Note: the PDK is modified. The flow below ran on IHP SG13G2 with a modified .lib file, in which the cells' delays, pin capacitances and power were randomly rescaled. The results are therefore not those of the original IHP SG13G2. The other PDK files (.lef, .gds, wire RC) are unchanged.

<file path="src/rtl/prog_counter_pkg.sv">
// Shared types and constants for prog_counter and its prescaler.
// Imported by every file in the block.
package prog_counter_pkg;

    typedef enum logic [1:0] {
        MODE_WRAP    = 2'b00,
        MODE_SAT     = 2'b01,
        MODE_ONESHOT = 2'b10
    } mode_e;

    typedef enum logic [1:0] {
        ST_IDLE = 2'b00,
        ST_RUN  = 2'b01,
        ST_DONE = 2'b10
    } state_e;

    localparam logic DIR_UP   = 1'b0;
    localparam logic DIR_DOWN = 1'b1;

endpackage

</file>
<file path="src/rtl/prog_counter_prescaler.sv">
// Step-enable divider: strobes on every (prescale_i+1)-th qualifying cycle.
// Combinational strobe from a registered divide count; clear_i restarts the spacing.
module prog_counter_prescaler
    import prog_counter_pkg::*;
#(
    parameter int PRESCALE_W = 4
) (
    input  logic                  clk,
    input  logic                  reset,
    input  logic                  clear_i,
    input  logic                  qual_i,
    input  logic [PRESCALE_W-1:0] prescale_i,
    output logic                  step_o
);

    logic [PRESCALE_W-1:0] cnt_q;
    logic [PRESCALE_W-1:0] cnt_d;

    always_comb begin
        // >= so that lowering prescale_i mid-count never runs past the target
        step_o = qual_i && (cnt_q >= prescale_i);
        cnt_d  = cnt_q;
        if (clear_i || step_o) begin
            cnt_d = '0;
        end else if (qual_i) begin
            cnt_d = cnt_q + PRESCALE_W'(1);
        end
    end

    always_ff @(posedge clk or posedge reset) begin
        if (reset) begin
            cnt_q <= '0;
        end else begin
            cnt_q <= cnt_d;
        end
    end

endmodule

</file>
<file path="src/rtl/prog_counter.sv">
// Programmable up/down event counter with wrap/saturate/one-shot modes and run FSM; count/tc/busy/done registered (1 cycle).
// PROG_COUNTER_PRESCALE_EN adds a step prescaler (parameter PRESCALE_W, input prescale).
module prog_counter
    import prog_counter_pkg::*;
#(
    parameter int               WIDTH     = 8,
    parameter logic [WIDTH-1:0] RESET_VAL = '0
`ifdef PROG_COUNTER_PRESCALE_EN
    ,
    parameter int               PRESCALE_W = 4
`endif
) (
    input  logic             clk,
    input  logic             reset,
    input  logic             enable,
    input  logic             start,
    input  logic             stop,
    input  logic             dir,
    input  logic [1:0]       mode,
    input  logic             load,
    input  logic [WIDTH-1:0] load_val,
    input  logic [WIDTH-1:0] limit,
`ifdef PROG_COUNTER_PRESCALE_EN
    input  logic [PRESCALE_W-1:0] prescale,
`endif
    output logic [WIDTH-1:0] count,
    output logic             nonzero,
    output logic             tc,
    output logic             busy,
    output logic             done
);

    state_e           state_q;
    logic [WIDTH-1:0] count_q;
    logic             tc_q;
    logic             busy_q;
    logic             done_q;
    // Last step landed on the terminal value; suppresses repeat tc while holding there
    logic             hit_q;

    logic             run_qual;
    logic             step;
    logic             is_wrap;
    logic             is_oneshot;
    logic [WIDTH-1:0] term_val;
    logic [WIDTH-1:0] count_d;
    logic [WIDTH-1:0] load_clip;
    logic             at_term;
    logic             tc_d;

    always_comb begin
        run_qual   = (state_q == ST_RUN) && enable && !load && !stop && !start;
        is_oneshot = (mode == MODE_ONESHOT);
        is_wrap    = !((mode == MODE_SAT) || is_oneshot);
        term_val   = (dir == DIR_DOWN) ? '0 : limit;
        load_clip  = (load_val > limit) ? limit : load_val;

        count_d = count_q;
        if (dir == DIR_UP) begin
            if (count_q < limit) begin
                count_d = count_q + WIDTH'(1);
            end else begin
                count_d = is_wrap ? '0 : limit;
            end
        end else begin
            if (count_q != '0) begin
                count_d = count_q - WIDTH'(1);
            end else begin
                count_d = is_wrap ? limit : '0;
            end
        end

        at_term = (count_d == term_val);
        tc_d    = step && at_term && (is_wrap || !hit_q);
    end

`ifdef PROG_COUNTER_PRESCALE_EN
    prog_counter_prescaler #(
        .PRESCALE_W (PRESCALE_W)
    ) u_prescaler (
        .clk        (clk),
        .reset      (reset),
        .clear_i    (load | start | stop),
        .qual_i     (run_qual),
        .prescale_i (prescale),
        .step_o     (step)
    );
`else
    assign step = run_qual;
`endif

    always_ff @(posedge clk or posedge reset) begin
        if (reset) begin
            state_q <= ST_IDLE;
            count_q <= RESET_VAL;
            tc_q    <= 1'b0;
            busy_q  <= 1'b0;
            done_q  <= 1'b0;
            hit_q   <= 1'b0;
        end else begin
            tc_q <= 1'b0;
            if (load) begin
                count_q <= load_clip;
                done_q  <= 1'b0;
                hit_q   <= 1'b0;
                if (state_q == ST_DONE) begin
                    state_q <= ST_IDLE;
                    busy_q  <= 1'b0;
                end
            end else if (stop) begin
                if (state_q == ST_RUN) begin
                    state_q <= ST_IDLE;
                    busy_q  <= 1'b0;
                    hit_q   <= 1'b0;
                end
            end else if (start) begin
                if (state_q != ST_RUN) begin
                    state_q <= ST_RUN;
                    busy_q  <= 1'b1;
                    done_q  <= 1'b0;
                    hit_q   <= 1'b0;
                end
            end else if (step) begin
                count_q <= count_d;
                hit_q   <= at_term;
                tc_q    <= tc_d;
                if (tc_d && is_oneshot) begin
                    state_q <= ST_DONE;
                    busy_q  <= 1'b0;
                    done_q  <= 1'b1;
                end
            end
        end
    end

    assign count   = count_q;
    assign nonzero = |count_q;
    assign tc      = tc_q;
    assign busy    = busy_q;
    assign done    = done_q;

endmodule

</file>
<file path="config.mk">
export PLATFORM = ihp-sg13g2
export DESIGN_NAME = prog_counter
export DESIGN_NICKNAME = d
export VERILOG_FILES = /design/src/rtl/prog_counter_pkg.sv /design/src/rtl/prog_counter_prescaler.sv /design/src/rtl/prog_counter.sv
export SDC_FILE = /design/constraint.sdc
export NUM_CORES = 1
export LEC_CHECK = 0
export BUFFER_PORTS_ARGS = -buffer_cell sg13g2_buf_2
export CAP_MARGIN = 20
export CORE_MARGIN = 30
export CORE_UTILIZATION = 50
export CTS_CLUSTER_DIAMETER = 60
export DETAILED_ROUTE_END_ITERATION = 10
export GPL_TIMING_DRIVEN = 0
export LIB_FILES = /design/modified/sg13g2_stdcell_typ_1p20V_25C.lib
export PLACE_DENSITY = 0.81
export SETUP_SLACK_MARGIN = 0.15
export SLEW_MARGIN = 20
export SYNTH_ARGS = -nofsm -noshare
export SYNTH_HDL_FRONTEND = slang
export SYNTH_SLANG_ARGS = --single-unit
</file>
<file path="constraint.sdc">
create_clock -name clk -period 2.7 [get_ports clk]
set_clock_uncertainty 0.05 [all_clocks]
set_input_delay 0.405 -clock clk [delete_from_list [all_inputs] [get_ports clk]]
set_output_delay 0.405 -clock clk [all_outputs]
set_load 0.03 [all_outputs]
</file>
<file path="ihp-sg13g2_excerpts/config.mk">
# Excerpt of ihp-sg13g2/config.mk
# A value set with ?= is a default, which the design's own settings replace.
export DONT_USE_CELLS += \
sg13g2_lgcp_1 \
sg13g2_sighold \
sg13g2_slgcp_1 \
sg13g2_dfrbp_2
export MIN_ROUTING_LAYER    ?= Metal2
export MAX_ROUTING_LAYER    ?= Metal5
</file>
<file path="ihp-sg13g2_excerpts/tech.lef">
# Excerpt of ihp-sg13g2/lef/sg13g2_tech.lef
LAYER Metal2
  TYPE ROUTING ;
  DIRECTION VERTICAL ;
  PITCH 0.48 ;
  WIDTH 0.20 ;
END Metal2
LAYER Metal3
  TYPE ROUTING ;
  DIRECTION HORIZONTAL ;
  PITCH 0.42 ;
  WIDTH 0.20 ;
END Metal3
LAYER Metal4
  TYPE ROUTING ;
  DIRECTION VERTICAL ;
  PITCH 0.48 ;
  WIDTH 0.20 ;
END Metal4
LAYER Metal5
  TYPE ROUTING ;
  DIRECTION HORIZONTAL ;
  PITCH 0.42 ;
  WIDTH 0.20 ;
END Metal5
# Excerpt of ihp-sg13g2/lef/sg13g2_stdcell.lef
SITE CoreSite
  CLASS CORE ;
  SIZE 0.48 BY 3.78 ;
END CoreSite
</file>
<file path="ihp-sg13g2_excerpts/setRC.tcl">
# Excerpt of ihp-sg13g2/setRC.tcl
# kohm/um and pF/um, for estimates until the routed wires are extracted.
set_layer_rc -layer Metal2 -resistance 2.53519E-03 -capacitance 1.69121E-04
set_layer_rc -layer Metal3 -resistance 1.54329E-03 -capacitance 1.82832E-04
set_layer_rc -layer Metal4 -resistance 6.31424E-04 -capacitance 1.66454E-04
set_layer_rc -layer Metal5 -resistance 6.84051E-04 -capacitance 8.57431E-05
set_wire_rc -signal -resistance 2.07259E-03 -capacitance 1.73072E-04
set_wire_rc -clock -resistance 2.48603E-03 -capacitance 1.44812E-04
</file>
<file path="ihp-sg13g2_excerpts/modified/cells.lib">
/* modified .lib: these are not the original PDK's values */
/* Excerpt of the modified library that the flow read. Cells: for some kinds of gate, the type with
   the most instances after synthesis (run 1). Some cells of the worst setup path after layout (run
   1) are included. Delay tables are given for some arcs of that path, cut to the rows and columns
   near its slews and loads. Where several tables fit an arc's edges, the slowest sets its delay;
   tables that set no delay on this path are left out. Further tables are examples, with their first
   few index points only. Everything else is left out. */
/* /design/modified/sg13g2_stdcell_typ_1p20V_25C.lib (modified) */
library (sg13g2_stdcell_typ_1p20V_25C) {
  delay_model : table_lookup;
  capacitive_load_unit (1,pf);
  leakage_power_unit : "1pW";
  time_unit : "1ns";
  voltage_unit : "1V";
  nom_voltage : 1.2;
  power_lut_template (POWER_7x7ds1) {
    variable_1 : input_transition_time;
    variable_2 : total_output_net_capacitance;
  }
  lu_table_template (TIMING_DELAY_7x7ds1) {
    variable_1 : input_net_transition;
    variable_2 : total_output_net_capacitance;
  }
  power_lut_template (passive_POWER_7x1ds1) {
    variable_1 : input_transition_time;
  }
  cell (sg13g2_a21oi_1) {
    area : 9.072;
    cell_leakage_power : 64.1071;
    pin (Y) {
      direction : "output";
      function : "!((A1*A2)+B1)";
      max_capacitance : 0.3;
      internal_power () {
        related_pin : "B1";
        rise_power (POWER_7x7ds1) {
          index_1 ("0.0186, 0.0966");
          index_2 ("0.001, 0.0234, 0.039");
          values ( \
            "0.00187406, 0.00224798, 0.00221348", \
            "0.00182439, 0.00204001, 0.00208015" \
          );
        }
      }
    }
    pin (A1) {
      direction : "input";
      capacitance : 0.00316462;
    }
    pin (A2) {
      direction : "input";
      capacitance : 0.00320196;
    }
    pin (B1) {
      direction : "input";
      capacitance : 0.0030222;
    }
  }
  cell (sg13g2_a22oi_1) {
    area : 10.8486;
    pin (Y) {
      direction : "output";
      function : "!((A1*A2)+(B1*B2))";
      max_capacitance : 0.3;
      timing () {
        related_pin : "B1";
        timing_sense : negative_unate;
        timing_type : combinational;
        when : "(A1 * !A2)";
        cell_rise (TIMING_DELAY_7x7ds1) {
          index_1 ("0.0186, 0.0966");
          index_2 ("0.001, 0.0234");
          values ( \
            "0.0570122, 0.189285", \
            "0.0875936, 0.225227" \
          );
        }
      }
    }
    pin (A1) {
      direction : "input";
      capacitance : 0.00325879;
    }
    pin (A2) {
      direction : "input";
      capacitance : 0.00325047;
    }
    pin (B1) {
      direction : "input";
      capacitance : 0.00318976;
    }
    pin (B2) {
      direction : "input";
      capacitance : 0.00316616;
    }
  }
  cell (sg13g2_and3_1) {
    area : 12.7008;
    cell_leakage_power : 115.863;
    pin (X) {
      direction : "output";
      function : "(A*B*C)";
      max_capacitance : 0.3;
      timing () {
        related_pin : "A";
        timing_sense : positive_unate;
        timing_type : combinational;
        cell_rise (TIMING_DELAY_7x7ds1) {
          index_1 ("0.0186, 0.0966");
          index_2 ("0.001, 0.0234");
          values ( \
            "0.120467, 0.221781", \
            "0.163078, 0.265076" \
          );
        }
      }
    }
    pin (A) {
      direction : "input";
      capacitance : 0.00301751;
    }
    pin (B) {
      direction : "input";
      capacitance : 0.00299215;
    }
    pin (C) {
      direction : "input";
      capacitance : 0.00300175;
    }
  }
  cell (sg13g2_buf_1) {
    area : 7.2576;
    cell_leakage_power : 73.9124;
    pin (X) {
      direction : "output";
      function : "A";
      max_capacitance : 0.3;
    }
    pin (A) {
      direction : "input";
      capacitance : 0.0024671;
    }
  }
  cell (sg13g2_buf_8) {
    area : 23.5872;
    pin (X) {
      direction : "output";
      function : "A";
      max_capacitance : 2.4;
      timing () {
        related_pin : "A";
        timing_sense : positive_unate;
        timing_type : combinational;
        cell_fall (TIMING_DELAY_7x7ds1) {
          index_1 ("0.0186, 0.0966");
          index_2 ("0.001, 0.1872");
          values ( \
            "0.109691, 0.223736", \
            "0.174345, 0.290495" \
          );
        }
      }
    }
    pin (A) {
      direction : "input";
      capacitance : 0.0093367;
    }
  }
  cell (sg13g2_dfrbpq_1) {
    area : 48.9888;
    cell_leakage_power : 418.623;
    pin (Q) {
      direction : "output";
      function : "IQ";
      max_capacitance : 0.3;
    }
    pin (CLK) {
      direction : "input";
      capacitance : 0.00240962;
      internal_power () {
        rise_power (passive_POWER_7x1ds1) {
          index_1 ("0.0186, 0.0966");
          values ( \
            "0.0117096, 0.0113001" \
          );
        }
      }
    }
    pin (D) {
      direction : "input";
      capacitance : 0.00123507;
    }
    pin (RESET_B) {
      direction : "input";
      capacitance : 0.00442539;
    }
    ff (IQ,IQN) {
      clear : "RESET_B'";
      clocked_on : "CLK";
      next_state : "D";
    }
  }
  cell (sg13g2_dfrbpq_2) {
    area : 50.8032;
    pin (Q) {
      direction : "output";
      function : "IQ";
      max_capacitance : 0.6;
      timing () {
        related_pin : "CLK";
        timing_sense : non_unate;
        timing_type : rising_edge;
        cell_fall (TIMING_DELAY_7x7ds1) {
          index_1 ("0.0186, 0.0966, 0.174");
          index_2 ("0.001, 0.0468, 0.078");
          values ( \
            "0.255198, 0.350629, 0.404269", \
            "0.312691, 0.408011, 0.46171", \
            "0.351423, 0.446736, 0.50044" \
          );
        }
      }
    }
    pin (CLK) {
      direction : "input";
      capacitance : 0.00241778;
    }
    pin (D) {
      direction : "input";
      capacitance : 0.00123825;
    }
    pin (RESET_B) {
      direction : "input";
      capacitance : 0.00446373;
    }
    ff (IQ,IQN) {
      clear : "RESET_B'";
      clocked_on : "CLK";
      next_state : "D";
    }
  }
  cell (sg13g2_inv_1) {
    area : 5.4432;
    cell_leakage_power : 30.2415;
    pin (Y) {
      direction : "output";
      function : "!(A)";
      max_capacitance : 0.3;
      timing () {
        related_pin : "A";
        timing_sense : negative_unate;
        timing_type : combinational;
        cell_rise (TIMING_DELAY_7x7ds1) {
          index_1 ("0.0186, 0.0966, 0.174");
          index_2 ("0.001, 0.0234");
          values ( \
            "0.03496, 0.144325", \
            "0.0677168, 0.216544", \
            "0.0840808, 0.273751" \
          );
        }
      }
    }
    pin (A) {
      direction : "input";
      capacitance : 0.00301082;
    }
  }
  cell (sg13g2_mux2_1) {
    area : 18.144;
    cell_leakage_power : 135.486;
    pin (X) {
      direction : "output";
      function : "(!S*A0)+(S*A1)";
      max_capacitance : 0.3;
      timing () {
        related_pin : "S";
        timing_sense : positive_unate;
        timing_type : combinational;
        when : "(!A0 * A1)";
        cell_fall (TIMING_DELAY_7x7ds1) {
          index_1 ("0.0186, 0.0966");
          index_2 ("0.001, 0.0234");
          values ( \
            "0.171005, 0.275083", \
            "0.219178, 0.323616" \
          );
        }
      }
    }
    pin (A0) {
      direction : "input";
      capacitance : 0.00244688;
    }
    pin (A1) {
      direction : "input";
      capacitance : 0.00253846;
    }
    pin (S) {
      direction : "input";
      capacitance : 0.00444427;
    }
  }
  cell (sg13g2_nand2_1) {
    area : 7.2576;
    cell_leakage_power : 41.4353;
    pin (Y) {
      direction : "output";
      function : "!(A*B)";
      max_capacitance : 0.3;
    }
    pin (A) {
      direction : "input";
      capacitance : 0.0024819;
    }
    pin (B) {
      direction : "input";
      capacitance : 0.00256118;
    }
  }
  cell (sg13g2_nand4_1) {
    area : 10.8864;
    pin (Y) {
      direction : "output";
      function : "!(A*B*C*D)";
      max_capacitance : 0.3;
      timing () {
        related_pin : "C";
        timing_sense : negative_unate;
        timing_type : combinational;
        cell_fall (TIMING_DELAY_7x7ds1) {
          index_1 ("0.0186, 0.0966");
          index_2 ("0.0234, 0.039");
          values ( \
            "0.272541, 0.402398", \
            "0.304328, 0.434628" \
          );
        }
      }
    }
    pin (A) {
      direction : "input";
      capacitance : 0.00246909;
    }
    pin (B) {
      direction : "input";
      capacitance : 0.00258889;
    }
    pin (C) {
      direction : "input";
      capacitance : 0.002605;
    }
    pin (D) {
      direction : "input";
      capacitance : 0.00257943;
    }
  }
  cell (sg13g2_nor2_1) {
    area : 7.2576;
    cell_leakage_power : 50.5833;
    pin (Y) {
      direction : "output";
      function : "!(A+B)";
      max_capacitance : 0.3;
      timing () {
        related_pin : "A";
        timing_sense : negative_unate;
        timing_type : combinational;
        cell_rise (TIMING_DELAY_7x7ds1) {
          index_1 ("0.0186, 0.0966");
          index_2 ("0.001, 0.0234, 0.039");
          values ( \
            "0.0591465, 0.243813, 0.370401", \
            "0.0925109, 0.287696, 0.414711" \
          );
        }
      }
    }
    pin (A) {
      direction : "input";
      capacitance : 0.00288865;
    }
    pin (B) {
      direction : "input";
      capacitance : 0.00277311;
    }
  }
  cell (sg13g2_o21ai_1) {
    area : 9.072;
    cell_leakage_power : 83.5824;
    pin (Y) {
      direction : "output";
      function : "!((A1+A2)*B1)";
      max_capacitance : 0.3;
      timing () {
        related_pin : "A1";
        timing_sense : negative_unate;
        timing_type : combinational;
        cell_rise (TIMING_DELAY_7x7ds1) {
          index_1 ("0.0186, 0.0966");
          index_2 ("0.001, 0.0234");
          values ( \
            "0.0835519, 0.279534", \
            "0.119185, 0.32004" \
          );
        }
      }
      internal_power () {
        related_pin : "B1";
        rise_power (POWER_7x7ds1) {
          index_1 ("0.0186, 0.0966, 0.174");
          index_2 ("0.001, 0.0234, 0.039");
          values ( \
            "0.00119104, 0.00155222, 0.00154686", \
            "0.00108318, 0.00138622, 0.00141363", \
            "0.00118746, 0.00128449, 0.00138039" \
          );
        }
      }
    }
    pin (A1) {
      direction : "input";
      capacitance : 0.00279839;
    }
    pin (A2) {
      direction : "input";
      capacitance : 0.0027727;
    }
    pin (B1) {
      direction : "input";
      capacitance : 0.00266399;
    }
  }
  cell (sg13g2_or4_1) {
    area : 14.5152;
    cell_leakage_power : 75.7065;
    pin (X) {
      direction : "output";
      function : "(A+B+C+D)";
      max_capacitance : 0.3;
      timing () {
        related_pin : "B";
        timing_sense : positive_unate;
        timing_type : combinational;
        cell_fall (TIMING_DELAY_7x7ds1) {
          index_1 ("0.0186, 0.0966");
          index_2 ("0.001, 0.0234");
          values ( \
            "0.268361, 0.397022", \
            "0.307619, 0.436513" \
          );
        }
      }
    }
    pin (A) {
      direction : "input";
      capacitance : 0.00287251;
    }
    pin (B) {
      direction : "input";
      capacitance : 0.00277184;
    }
    pin (C) {
      direction : "input";
      capacitance : 0.00273547;
    }
    pin (D) {
      direction : "input";
      capacitance : 0.00264434;
    }
  }
  cell (sg13g2_xnor2_1) {
    area : 14.5152;
    cell_leakage_power : 107.122;
    pin (Y) {
      direction : "output";
      function : "!(A^B)";
      max_capacitance : 0.3;
      timing () {
        related_pin : "A";
        timing_sense : non_unate;
        timing_type : combinational;
        cell_rise (TIMING_DELAY_7x7ds1) {
          index_1 ("0.0186, 0.0966");
          index_2 ("0.001, 0.0234");
          values ( \
            "0.0538521, 0.184551", \
            "0.0811184, 0.216397" \
          );
        }
      }
    }
    pin (A) {
      direction : "input";
      capacitance : 0.00635262;
    }
    pin (B) {
      direction : "input";
      capacitance : 0.00574979;
    }
  }
}
</file>
(results with the modified .lib)
* Word-level counts from Yosys, hierarchy flattened *
Cells that the tools add are included.

word-level totals
  flip-flop bits (word level) = 14
  input bits = 25
  output and inout bits = 12
  word-level logic and storage cells = 88

operators by class
  add/sub/neg operators = 2
  order comparisons = 2
  equality and inequality tests = 12
  multiplexer cells = 41
  reductions and logical operators = 25

operators with widths
  operator               count
  $mux W8                11
  $mux W1                22
  $mux W2                8
  $add A8 B1 Y8 const B  1
  $eq A8 B8 Y1           1
  $gt A8 B8 Y1           1
  $lt A8 B8 Y1           1
  $ne A2 B1 Y1 const B   4
  $reduce_bool A4 Y1     2
  $reduce_bool A8 Y1     1
  $reduce_or A8 Y1       1
  $sub A8 B1 Y8 const B  1
  $logic_and A1 B1 Y1    7
  $ne A3 B1 Y1 const B   2
  $reduce_and A3 Y1      2
  $reduce_bool A3 Y1     2
  $logic_not A1 Y1       5
  $reduce_and A5 Y1      1
  $eq A2 B1 Y1 const B   2
  $eq A2 B2 Y1 const B   2
  $ne A4 B1 Y1 const B   1
  $reduce_and A4 Y1      1
  $logic_or A1 B1 Y1     2
  $reduce_bool A2 Y1     1

* Longest topological paths before layout *
Gate-level depths: netlist (run 1).

  word-level depth = 14
  mapped depth = 11
  depth with buffers taken out = 9

* Least setup slack after synthesis (run 1) *
Ideal clock, no wire load.

  path kind = register -> register
  start = register count_q[2], in the netlist count[2]
  end = register done_q, in the netlist done
  setup time = 0.210 ns
  data arrival time = 2.366 ns
  required time = 2.440 ns
  setup slack = 0.075 ns
  stages on the path, launching flop included = 10
  buffers on the path = 1
  clock period less this slack = 2.625 ns
  cells stage by stage = dfrbpq_1 -> buf_8 -> or4_1 -> or4_1 -> mux2_1 -> or4_1 -> a22oi_1 -> and3_1 -> nand4_1 -> o21ai_1

between the ends
  longest elaborated chain between the ends = 9
  elaborated cells on any way between the ends = 13
  those cells by class = add/sub: 2; order compare: 1; eq/ne: 1; mux: 3; reduce/logical: 6

RTL lines
  element                                      line                                    text
  start, declared                              prog_counter.sv:34                      logic [WIDTH-1:0] count_q;
  start signal, assigned                       prog_counter.sv:103                     count_q <= load_clip;
  start signal, assigned                       prog_counter.sv:124                     count_q <= count_d;
  $add A8 B1 Y8, or another cell as far along  prog_counter.sv:61                      count_d = count_q + WIDTH'(1);
  $mux W8 (on tied branches)                   prog_counter.sv:60, prog_counter.sv:66
  $mux W8 *                                    prog_counter.sv:59                      if (dir == DIR_UP) begin
  $eq A8 B8 Y1 *                               prog_counter.sv:73                      at_term = (count_d == term_val);
  $logic_and A1 B1 Y1 * (2 in series)          prog_counter.sv:74                      tc_d = step && at_term && (is_wrap || !hit_q);
  $logic_and A1 B1 Y1 *                        prog_counter.sv:127                     if (tc_d && is_oneshot) begin
  $reduce_bool A3 Y1 (no line) *               --
  $reduce_and A4 Y1 (no line) *                --
  end signal, assigned                         prog_counter.sv:98                      done_q <= 1'b0;
  end signal, assigned                         prog_counter.sv:120                     done_q <= 1'b0;
  end signal, assigned                         prog_counter.sv:130                     done_q <= 1'b1;
  end, declared                                prog_counter.sv:37                      logic done_q;

Every way passes the cells marked *; elsewhere a longest branch is shown, timed or not.
A chain may end at the register's enable or synchronous reset.

* Worst setup path in the final report (run 1) *
  start = register count_q[2], in the netlist count[2]
  end = register hit_q

between the ends
  longest elaborated chain between the ends = 8
  elaborated cells on any way between the ends = 12
  those cells by class = add/sub: 2; order compare: 1; eq/ne: 1; mux: 7; reduce/logical: 1

RTL lines
  element                                      line                                    text
  $add A8 B1 Y8, or another cell as far along  prog_counter.sv:61
  $mux W8 (on tied branches)                   prog_counter.sv:60, prog_counter.sv:66
  $mux W8 *                                    prog_counter.sv:59
  $eq A8 B8 Y1 *                               prog_counter.sv:73
  $mux W1 *                                    prog_counter.sv:123                     end else if (step) begin
  $mux W1 *                                    prog_counter.sv:116                     end else if (start) begin
  $mux W1 *                                    prog_counter.sv:110                     end else if (stop) begin
  $mux W1 *                                    prog_counter.sv:102                     if (load) begin
  end signal, assigned                         prog_counter.sv:125                     hit_q <= at_term;
  end, declared                                prog_counter.sv:39                      logic hit_q;

Every way passes the cells marked *; elsewhere a longest branch is shown, timed or not. The select of a mux whose other input is x is not followed.

* Use of the excerpt's cells after synthesis (run 1) *
cells by type
  cell type                      count  area of all instances (µm²)
  o21ai_1                        30     272.2
  nand2_1                        23     166.9
  a21oi_1                        22     199.6
  inv_1                          20     108.9
  nor2_1                         19     137.9
  a22oi_1                        14     151.9
  buf_1                          14     101.6
  dfrbpq_1                       13     636.9
  xnor2_1                        7      101.6
  mux2_1                         6      108.9
  nand4_1                        6      65.3
  and3_1                         5      63.5
  or4_1                          4      58.1
  buf_8                          1      23.6
  types not in the excerpt (13)  92     965.3
  total                          276    3162.0

* Cell delays on the worst setup path of the routed design (run 1) *
Loads are pin plus wire capacitance. Wire resistance can move a delay away from a plain table lookup.

launch
  path kind = register -> register
  clock arrival at the launching flip-flop = 0.3168 ns

arcs
  cell type  arc       transitions   wire delay to the input (ns)  input slew (ns)  fanout  load capacitance (pF)  cell delay (ns)  arrival at the output (ns)
  dfrbpq_2   CLK -> Q  rise -> fall  0.0000                        0.0775           2       0.0132                 0.3240           0.6409
  buf_8      A -> X    fall -> fall  0.0001                        0.0512           3       0.0176                 0.1469           0.7878
  or4_1      C -> X    fall -> fall  0.0001                        0.0401           4       0.0291                 0.4072           1.1951
  or4_1      D -> X    fall -> fall  0.0009                        0.1785           2       0.0097                 0.3338           1.5298
  mux2_1     S -> X    fall -> fall  0.0001                        0.0933           2       0.0117                 0.2668           1.7967
  or4_1      B -> X    fall -> fall  0.0001                        0.0954           1       0.0038                 0.3230           2.1198
  a22oi_1    B1 -> Y   fall -> rise  0.0000                        0.0650           1       0.0040                 0.0930           2.2129
  and3_1     A -> X    rise -> rise  0.0000                        0.0937           1       0.0046                 0.1779           2.3908
  nand4_1    C -> Y    rise -> fall  0.0000                        0.0518           5       0.0288                 0.3309           2.7218
  buf_1      A -> X    fall -> fall  0.0006                        0.3581           1       0.0037                 0.2496           2.9720
  nand2_1    A -> Y    fall -> rise  0.0000                        0.0586           1       0.0016                 0.0376           3.0097

end of the path
  data arrival time = 3.0097 ns
  required time = 2.8024 ns
  setup slack = -0.2073 ns

(results with the modified .lib)
==> results.md, run 1 <==
- Max Freq: 344 MHz
- Min-delay src: load_val[0]
- Worst VDD drop: 1.82 mV
- Vias: 2370
- Worst-path fanout max: 5
- Syn Nets: 301
- Core Rows: 20
- Cell family with most CP delay: simple AND/OR/NAND/NOR gates
- Stages on the worst setup path: 10
- Post-synthesis compound-gate area fraction: 28.9%
- Starting DRT DRC Count: 279
- Final hold vios: 0
- Drt wl/cell: 26.6 um
- CTS Buffer Depth: 2
- Register area share after synthesis: 20.1%
- Simple-gate portion of the synthesized area: 34.8%
- Worst path cell trace: buf_8 -> or4_1 -> or4_1 -> mux2_1 -> or4_1 -> a22oi_1 -> and3_1 -> nand4_1 -> buf_1 -> nand2_1
- Largest net degree at the start of global routing: 9
- CTS tree: done
- Setup Crit Path Kind: flip-flop to flip-flop
- Routability cong.: 0.497
- Synth Cell Area: 0.00316 sq mm
- # IOs: 37
- Final setup margin: -0.207 ns
- CP peak stage delay: 0.41 ns
- Nature of the critical path startpoint: flip-flop
- Hold slack final: 0.319 ns
- R2R Setup Slk: -0.21 ns
- Antenna violations before repair: 0
- Reg power frac: 39.5%
- CP Data Required Time: 2.80 ns
- Clock sink count: 13
- Post-Syn Area per Cell: 11.5 sq um
- Final instance area: 0.00414 sq mm
- Power Internal: 0.000522 W
- DRC viols: 0
- Final core utilization: 69.1%
- Syn-to-layout area delta: 30.9%
- Crit-path most repeated cell: or4_1
- First-pass GRT wire length: 14000 um
- Worst Hold Path EP: count[0]$_DFFE_PP0P_
- Clk pin slew, worst setup/hold paths: 0.08 ns
- Via count of the first global-routing pass: 2263
- # setup viols final: 5
- Max-slew violations: 0
- Terminus of the critical flop-to-flop path: hit_q$_DFFE_PP0P_
- RSZ-0062 raised after global routing: true
- Largest family of logic cells by synthesized area: simple AND/OR/NAND/NOR gates
- Max-fanout violation count: 0
- Net count, final: 382
- CP max-delay cell: or4_1
- Final WL: 9470 um
- Sw power: 0.000269 W
- Clock power frac: 10.1%
- ANT nets after route: 0
- Worst r2r src: count[2]$_DFFE_PP0P_
- Xor and xnor area share after synthesis: 4.13%
- Placed wire-length estimate: 7270 um
- Commonest non-fill, non-tap cell in the layout: buf_2
- Slew HR: 85.6%
- Fin crit share: 108%
- HP Class: primary input to flip-flop
- FF+latch count, synth: 13
- Share of cells above drive strength 1: 20.8%
- Total Routing Usage GR: 6.09%
- Pwr Total: 0.000792 W
- Worst path bufs/invs: 2
- Ant diodes: 0
- Final worst path period need: 2.91 ns
- Vias per cell: 6.66
- Status: finished, violations left
- Starting density of the core: 52.8%
- Slew of the pin with the lowest slew margin: 0.361 ns
- Most frequent cells in the layout: 44 x buf_2, 37 x buf_1, 30 x o21ai_1
- Switch share: 34.0%
- CORE AREA: 0.00599 sq mm
- Leak pwr: 98.1 nW
- Hold path cells: 3
- Max cap viols: 0
- Mux contribution to synthesized area: 3.44%
- R2R depth: 10
- Critical path capture point type: flip-flop
- Synth unique cells: 27
- Pre-CTS setup slack: -0.886 ns
- Overall die width: 140 um
- Root buf cell: buf_4
- Violations in the final reports: setup timing
- Syn Inst Count: 276
- Port bufs: 35
- Die height: 140 um
- DIE AREA: 0.0195 sq mm
- Layout filler cell count: 319
- Clock latency on the worst-skew pair: 0.32 ns
- Power Dens Cells: 191 mW/mm^2
- Max H-tree Level: 1
- CTS Buf Count: 3
- Gate power share: 50.4%
- YS warnings: 1
- Total gr overflow: 0
- Tapcell Cnt: 0
- Router iterations before antenna repair: 4
- DP Area: 0.00363 sq mm
- Arr. time, crit path: 3.01 ns
## area by class of cell
cell class | count | area [sq um] | area share [%]
clock buffers | 4 | 50.8 | 1.23
plain buffers | 19 | 232 | 5.61
repair buffers | 76 | 807 | 19.5
multi-input cells | 224 | 2290 | 55.4
inverters | 20 | 111 | 2.67
flip-flops and latches | 13 | 646 | 15.6
## layer usage
layer | routed length, um | vias to the layer above | share of wire (%) | global-route usage [%]
Metal2 | 4500 | 1070 | 48 | 14.7
Metal3 | 4220 | 142 | 45 | 10.1
Metal5 | 0 | - | 0 | 0
Metal1 | - | 1158 | - | -
Metal4 | 748 | 0 | 7.9 | 0.116
## state kept, by name, indices dropped and copies added (netlist names)
name and count:
tc 1, count 8, done 1, state_q 2, hit_q 1
## Yosys cell counts, drive strengths merged
master	instances	area, sq um
o21ai	30	272
nand2	23	167
a21oi	22	200
inv	20	109
nand2b	20	181
buf	19	161
nor2	19	138
a22oi	14	152
nand3	14	127
a221oi	13	189
dfrbpq	13	637
nor2b	11	99.8
a21o	8	102
nor3	7	63.5
xnor2	7	102
mux2	6	109
nand4	6	65.3
and3	5	63.5
and2	4	36.3
or4	4	58.1
nor4	3	32.7
nand3b	2	25.4
or2	2	18.1
or3	2	25.4
xor2	2	29.0
## per-stage QoR
stage / TNS [ns] / instances
floorplan: 0 / 276
global placement: -1.94 / 311
detailed placement: -8.01 / 332
CTS: -0.821 / 347
global route: -1.22 / 356
finish: -0.716 / 356
## cells by family after synthesis
kind of cell,count (synthesis)
AND/OR/NAND/NOR,122
AO/OA/AOI/OAI,87
XOR/XNOR,9
buffers and inverters,39
multiplexers,6
flip-flops,13
## worst register-to-register path: stages, from the launching register on
cell and delay (ns):
dfrbpq_2 0.32, buf_8 0.15, or4_1 0.41, or4_1 0.33, mux2_1 0.27, or4_1 0.32, a22oi_1 0.09, and3_1 0.18
nand4_1 0.33, buf_1 0.25, nand2_1 0.04
## power groups by stage
stage,sequential [W],combinational [W],clock [W]
after CTS,0.000309,0.000352,0.0000818
after floorplan,0.000328,0.000190,0
after global placement,0.000313,0.000288,0
after detailed placement,0.000315,0.000306,0
after global routing,0.000315,0.000429,0.0000868
final,0.000313,0.000399,0.0000799
## worst max-delay path by stage
stage / from / endpoint / slack, ns
after global placement: limit[3] / state_q[1]$_DFFE_PP0P_ / -0.35
after global routing: count[2]$_DFFE_PP0P_ / hit_q$_DFFE_PP0P_ / -0.30
final: count[2]$_DFFE_PP0P_ / hit_q$_DFFE_PP0P_ / -0.21
after floorplan: count[2]$_DFFE_PP0P_ / done$_DFFE_PP0P_ / 0.16
after detailed placement: limit[3] / done$_DFFE_PP0P_ / -0.89
after CTS: count[2]$_DFFE_PP0P_ / hit_q$_DFFE_PP0P_ / -0.22
## what timing repair did
| item | in CTS | in global routing |
|---|---|---|
| pin swaps | 11 | 14 |
| setup endpoints to repair | 14 | 14 |
| hold buffers | 0 | 0 |
| resized for setup | 25 | 30 |
| setup buffers | 11 | 10 |
No activity file was read; power rests on OpenSTA's default activity.
==> run 2: changes to the inputs <==
Settings changed: CORE_MARGIN 30 to 20.
(results with the modified .lib)
==> results.md, run 2 (synthesis results as in run 1) <==
- Vias: 2427
- Final worst path period need: 2.78 ns
- Worst Hold Path EP: count[0]$_DFFE_PP0P_
- Worst-path fanout max: 5
- Clock power frac: 10.1%
- Gate power share: 52.0%
- Leak pwr: 90.6 nW
- Antenna violations before repair: 0
- Cell family with most CP delay: simple AND/OR/NAND/NOR gates
- Crit-path most repeated cell: or4_1
- First-pass GRT wire length: 14100 um
- Placed wire-length estimate: 6880 um
- Hold slack final: 0.311 ns
- R2R depth: 10
- Commonest non-fill, non-tap cell in the layout: buf_1
- Max Freq: 360 MHz
- HP Class: primary input to flip-flop
- Final WL: 9560 um
- CTS Buf Count: 3
- Vias per cell: 6.61
- Max-slew violations: 0
- Setup Crit Path Kind: flip-flop to flip-flop
- Slew of the pin with the lowest slew margin: 0.393 ns
- Net count, final: 393
- Sw power: 0.000283 W
- Clock sink count: 13
- Hold path cells: 3
- Overall die width: 120 um
- Worst r2r src: count[2]$_DFFE_PP0P_
- Core Rows: 20
- Max-fanout violation count: 0
- Arr. time, crit path: 2.86 ns
- Share of cells above drive strength 1: 22.3%
- Drt wl/cell: 26.1 um
- Ant diodes: 0
- Port bufs: 35
- Setup TNS: -0.154 ns
- Max H-tree Level: 1
- Final hold vios: 0
- CP max-delay cell: or4_1
- Tapcell Cnt: 0
- ANT nets after route: 0
- Reg power frac: 37.9%
- Largest net degree at the start of global routing: 9
- Switch share: 34.3%
- Violations in the final reports: setup timing
- Final setup margin: -0.0798 ns
- R2R Setup Slk: -0.08 ns
- # IOs: 37
- Nature of the critical path startpoint: flip-flop
- Cts hold-fix bufs: 0
- Starting density of the core: 52.8%
- Clk pin slew, worst setup/hold paths: 0.08 ns
- Total gr overflow: 0
- Pre-CTS setup slack: -1.05 ns
- CP peak stage delay: 0.37 ns
- Routability cong.: 0.501
- Max reg flops: 8
- Worst VDD drop: 1.85 mV
- Syn-to-layout area delta: 36.2%
- Power Internal: 0.000543 W
- Starting DRT DRC Count: 239
- CORE AREA: 0.00599 sq mm
- Final instance area: 0.00431 sq mm
- Critical path capture point type: flip-flop
- Router iterations before antenna repair: 4
- Pwr Total: 0.000826 W
- Die height: 120 um
- Via count of the first global-routing pass: 2252
- Worst path cell trace: buf_8 -> or4_1 -> or4_1 -> mux2_1 -> or4_1 -> a22oi_1 -> and3_1 -> nand4_1 -> buf_8 -> o21ai_1
- Worst path bufs/invs: 2
- Clock latency on the worst-skew pair: 0.33 ns
- Fin crit share: 103%
- DP Area: 0.00363 sq mm
- Root buf cell: buf_4
- CP Data Required Time: 2.78 ns
- DRC viols: 0
- Power Dens Cells: 192 mW/mm^2
- Status: finished, violations left
- Max cap viols: 0
- CTS Buffer Depth: 2
- Terminus of the critical flop-to-flop path: done$_DFFE_PP0P_
- # setup viols final: 3
- DIE AREA: 0.0143 sq mm
- RSZ-0062 raised after global routing: true
- CTS tree: done
- Min-delay src: load_val[0]
- Most frequent cells in the layout: 45 x buf_1, 43 x buf_2, 30 x o21ai_1
- Slew HR: 84.3%
- Total Routing Usage GR: 8.66%
[run 2: power groups by stage]
| stage | Sequential (W) | Clock, W | Combinational (W) |
|---|---|---|---|
| 2_1_floorplan | 0.000328 | 0 | 0.000190 |
| 3_3_place_gp | 0.000313 | 0 | 0.000285 |
| 3_5_place_dp | 0.000315 | 0 | 0.000304 |
| 4_1_cts | 0.000311 | 0.0000833 | 0.000355 |
| 5_1_grt | 0.000315 | 0.0000914 | 0.000462 |
| 6_report | 0.000313 | 0.0000835 | 0.000429 |
[run 2: worst max path at each step]
stage | start | end | slack (ns) | depth (start not counted)
CTS | count[2]$_DFFE_PP0P_ | done$_DFFE_PP0P_ | -0.16 | 10
finish | count[2]$_DFFE_PP0P_ | done$_DFFE_PP0P_ | -0.08 | 10
global placement | limit[3] | state_q[1]$_DFFE_PP0P_ | -0.39 | 11
floorplan | count[2]$_DFFE_PP0P_ | done$_DFFE_PP0P_ | 0.16 | 9
global route | count[5]$_DFFE_PP0P_ | done$_DFFE_PP0P_ | -0.21 | 12
detailed placement | limit[3] | done$_DFFE_PP0P_ | -1.05 | 13
[run 2: timing repair]
action,CTS,global route
pin swaps,8,17
cloned,0,0
setup endpoints to repair,14,13
resized for setup,30,34
setup buffers,13,19
[run 2: cell type report]
cell class              count  area [sq um]
clock buffers               4          50.8
inverters                  20           112
multi-input cells         224          2300
flip-flops and latches     13           650
plain buffers              19           238
repair buffers             87           958
fillers                   318          1680
[run 2: worst reg2reg max path, stage delays in order, from the launching register on]
cell and delay, ns:
dfrbpq_2 0.33, buf_8 0.15, or4_1 0.34, or4_1 0.37
mux2_1 0.26, or4_1 0.25, a22oi_1 0.10, and3_1 0.21
nand4_1 0.18, buf_8 0.23, o21ai_1 0.13
[run 2: through the flow]
| step | std cells | util (%) |
|---|---|---|
| global route | 367 | 71.9 |
| finish | 367 | 71.9 |
| floorplan | 276 | - |
| global placement | 311 | 58.2 |
| detailed placement | 332 | 60.7 |
| CTS | 349 | 65.9 |
[run 2: metal layers]
metal | wire length (um) | up-vias | GRT usage (%)
Metal5 | 9 | - | 0
Metal4 | 829 | 2 | 0.712
Metal3 | 4000 | 139 | 13.3
Metal2 | 4730 | 1104 | 21.9
Metal1 | - | 1182 | -
==> run 3: changes to the inputs <==
Settings changed: ABC_AREA set to 1, PLACE_DENSITY 0.81 to 0.82, TNS_END_PERCENT set to 30.
(results with the modified .lib)
==> results.md, run 3 <==
- Status: complete, no violations
- Root buf cell: buf_4
- Arr. time, crit path: 2.68 ns
- Mux contribution to synthesized area: 0%
- Final setup margin: 0.144 ns
- Fin crit share: 94.6%
- Clock latency on the worst-skew pair: 0.34 ns
- Post-Syn Area per Cell: 10.2 sq um
- Setup Crit Path Kind: flip-flop to flip-flop
- Post-synth top cells: 80 x nand2_1, 40 x inv_1, 33 x a21oi_1, 26 x nand3_1, 18 x o21ai_1
- Worst r2r src: count[0]$_DFFE_PP0P_
- Worst Hold Path EP: state_q[0]$_DFFE_PP0P_
- Cell family with most CP delay: simple AND/OR/NAND/NOR gates
- CP peak stage delay: 0.37 ns
- Reg power frac: 46.9%
- Largest family of logic cells by synthesized area: simple AND/OR/NAND/NOR gates
- CTS Buffer Depth: 2
- Clock power frac: 13.8%
- Nature of the critical path startpoint: flip-flop
- DIE AREA: 0.0135 sq mm
- Crit-path most repeated cell: nand2_2
- Max Freq: 391 MHz
- CTS tree: done
- Synth Flop Type: dfrbpq_1
- FF+latch count, synth: 13
- Clock sink count: 13
- Xor and xnor area share after synthesis: 3.49%
- Terminus of the critical flop-to-flop path: state_q[0]$_DFFE_PP0P_
- Max reg flops: 8
- Critical path capture point type: flip-flop
- Worst path cell trace: inv_4 -> nand2_2 -> nor2_2 -> nand4_1 -> nor2_2 -> nand2_2 -> nor2_2 -> nand2_2 -> a21oi_2 -> a21oi_2 -> nand3_1 -> nand2_2 -> nor2_2 -> nand2_2 -> nor2_2 -> nand4_1 -> nand2_1 -> nand2_2 -> nand2_2 -> nand2_2
- Antenna violations before repair: 0
- Synth Cell Area: 0.00291 sq mm
- Max-slew violations: 0
- Commonest non-fill, non-tap cell in the layout: nand2_1
- Pre-CTS setup slack: -0.240 ns
- Ant diodes: 0
- Share of cells above drive strength 1: 23.2%
- Worst-path fanout max: 7
- CP Data Required Time: 2.83 ns
- Vias: 2110
- Final worst path period need: 2.56 ns
- Tapcell Cnt: 0
- Min-delay src: start
- Overall die width: 116 um
- Syn Nets: 311
- RSZ-0062 raised after global routing: true
- Sw power: 0.000241 W
- Syn-to-layout area delta: 22.4%
- First-pass GRT wire length: 12200 um
- CTS Buf Count: 3
- Simple-gate portion of the synthesized area: 42.5%
- Worst VDD drop: 3.66 mV
- # IOs: 37
- Syn Inst Count: 286
- Final hold vios: 0
- R2R depth: 20
- Routability cong.: 0.531
- Placed wire-length estimate: 5940 um
- ANT nets after route: 0
- Gate power share: 39.3%
- CORE AREA: 0.00545 sq mm
- Most frequent cell after synthesis: nand2_1
- Register area share after synthesis: 21.9%
- Pwr Total: 0.000673 W
- Total gr overflow: 0
- Via count of the first global-routing pass: 2016
- Largest net degree at the start of global routing: 9
- CP max-delay cell: dfrbpq_2
- Starting DRT DRC Count: 115
- Most frequent cells in the layout: 73 x nand2_1, 37 x inv_1, 37 x buf_2
- Net count, final: 379
- Leak pwr: 91.1 nW
- Power Dens Cells: 189 mW/mm^2
- Max-fanout violation count: 0
- Clk pin slew, worst setup/hold paths: 0.11 ns
- Slew of the pin with the lowest slew margin: 0.376 ns
- Total Routing Usage GR: 7.73%
- Top cells by area, synth: dfrbpq_1 22%, nand2_1 20%, a21oi_1 10%
- Final WL: 7730 um
- R2R Setup Slk: 0.14 ns
- HP Class: primary input to flip-flop
- Die height: 116 um
- Hold path cells: 3
- YS warnings: 1
- Vias per cell: 5.98
- Worst path bufs/invs: 1
- Leading area contributor after synthesis: dfrbpq_1
- Port bufs: 36
- Max cap viols: 0
- Switch share: 35.8%
- Max H-tree Level: 1
- Power Internal: 0.000432 W
- Router iterations before antenna repair: 4
- # setup viols final: 0
- Core Rows: 19
- Slew HR: 85.0%
- DRC viols: 0
- Drt wl/cell: 21.9 um
- Starting density of the core: 53.4%
- Synth top area share: 21.9%
- Synth unique cells: 24
- Post-synthesis compound-gate area fraction: 21.6%
[run 3: cell types whose count changed after synthesis, sizes merged, moves of 6 or more]
| cell | delta |
|---|---|
| nand2 | +66 |
| inv | +25 |
| nand2b | -17 |
| buf | -14 |
| a21oi | +13 |
| a221oi | -13 |
| nand3 | +12 |
| o21ai | -12 |
| nor2b | -10 |
| mux2 | -6 |
| nor3 | -6 |
[run 3: metal layers]
layer	vias to the layer above	routed length, um	global-route usage, %
Metal2	903	3760	20.4
Metal4	3	781	0.174
Metal3	125	3170	11.5
Metal1	1079	-	-
Metal5	-	19	0
[run 3: cells by family (layout without fill, tap and decap cells)]
group           after synthesis  count (layout)
compound gates               65              65
flops                        13              13
xor+xnor                      7               7
simple gates                151             151
buf+inv                      50             117
[run 3: per-stage QoR]
| stage | cell area, sq um | utilization, % | instances | setup TNS [ns] | hold slack [ns] |
|---|---|---|---|---|---|
| final | 3560 | 65.4 | 353 | 0 | 0.286 |
| after global placement | 3240 | 59.4 | 322 | -0.0801 | 0.349 |
| after floorplan | 2910 | - | 286 | 0 | 0.332 |
| after detailed placement | 3290 | 60.5 | 330 | -1.10 | 0.358 |
| after CTS | 3500 | 64.2 | 351 | 0 | 0.279 |
| after global routing | 3560 | 65.4 | 353 | -0.0314 | 0.281 |
[run 3: worst min-delay path: stages]
cell and delay, ns:
buf_2 0.11, nand4_1 0.06, nand2_2 0.05
[run 3: area by class of cell]
cell class	count	area, sq um
plain buffers	5	45.4
multi-input cells	223	2010
fillers	314	1880
repair buffers	63	539
clock buffers	4	50.8
inverters	45	270
flip-flops and latches	13	644
[run 3: what timing repair did]
item / in CTS / in global routing
setup endpoints to repair: 5 / 11
pin swaps: 8 / 13
setup buffers: 17 / 2
hold buffers: 0 / 0
cloned: 0 / 0
gates resized for setup: 10 / 14
[run 3: power groups by stage]
stage | combinational (W) | sequential, W | clock (W)
global placement | 0.000227 | 0.000317 | 0
detailed placement | 0.000235 | 0.000318 | 0
global route | 0.000293 | 0.000318 | 0.0000998
floorplan | 0.000144 | 0.000332 | 0
finish | 0.000265 | 0.000316 | 0.0000930
CTS | 0.000246 | 0.000314 | 0.0000948
[run 3: worst max-delay path by stage]
stage | from | to | slack [ns] | depth (start not counted)
floorplan | count[1]$_DFFE_PP0P_ | state_q[0]$_DFFE_PP0P_ | 0.29 | 19
global placement | limit[2] | state_q[0]$_DFFE_PP0P_ | -0.08 | 25
detailed placement | limit[2] | state_q[0]$_DFFE_PP0P_ | -0.24 | 25
CTS | count[0]$_DFFE_PP0P_ | state_q[0]$_DFFE_PP0P_ | 0.16 | 19
global route | count[0]$_DFFE_PP0P_ | state_q[0]$_DFFE_PP0P_ | -0.03 | 19
finish | count[0]$_DFFE_PP0P_ | state_q[0]$_DFFE_PP0P_ | 0.14 | 20
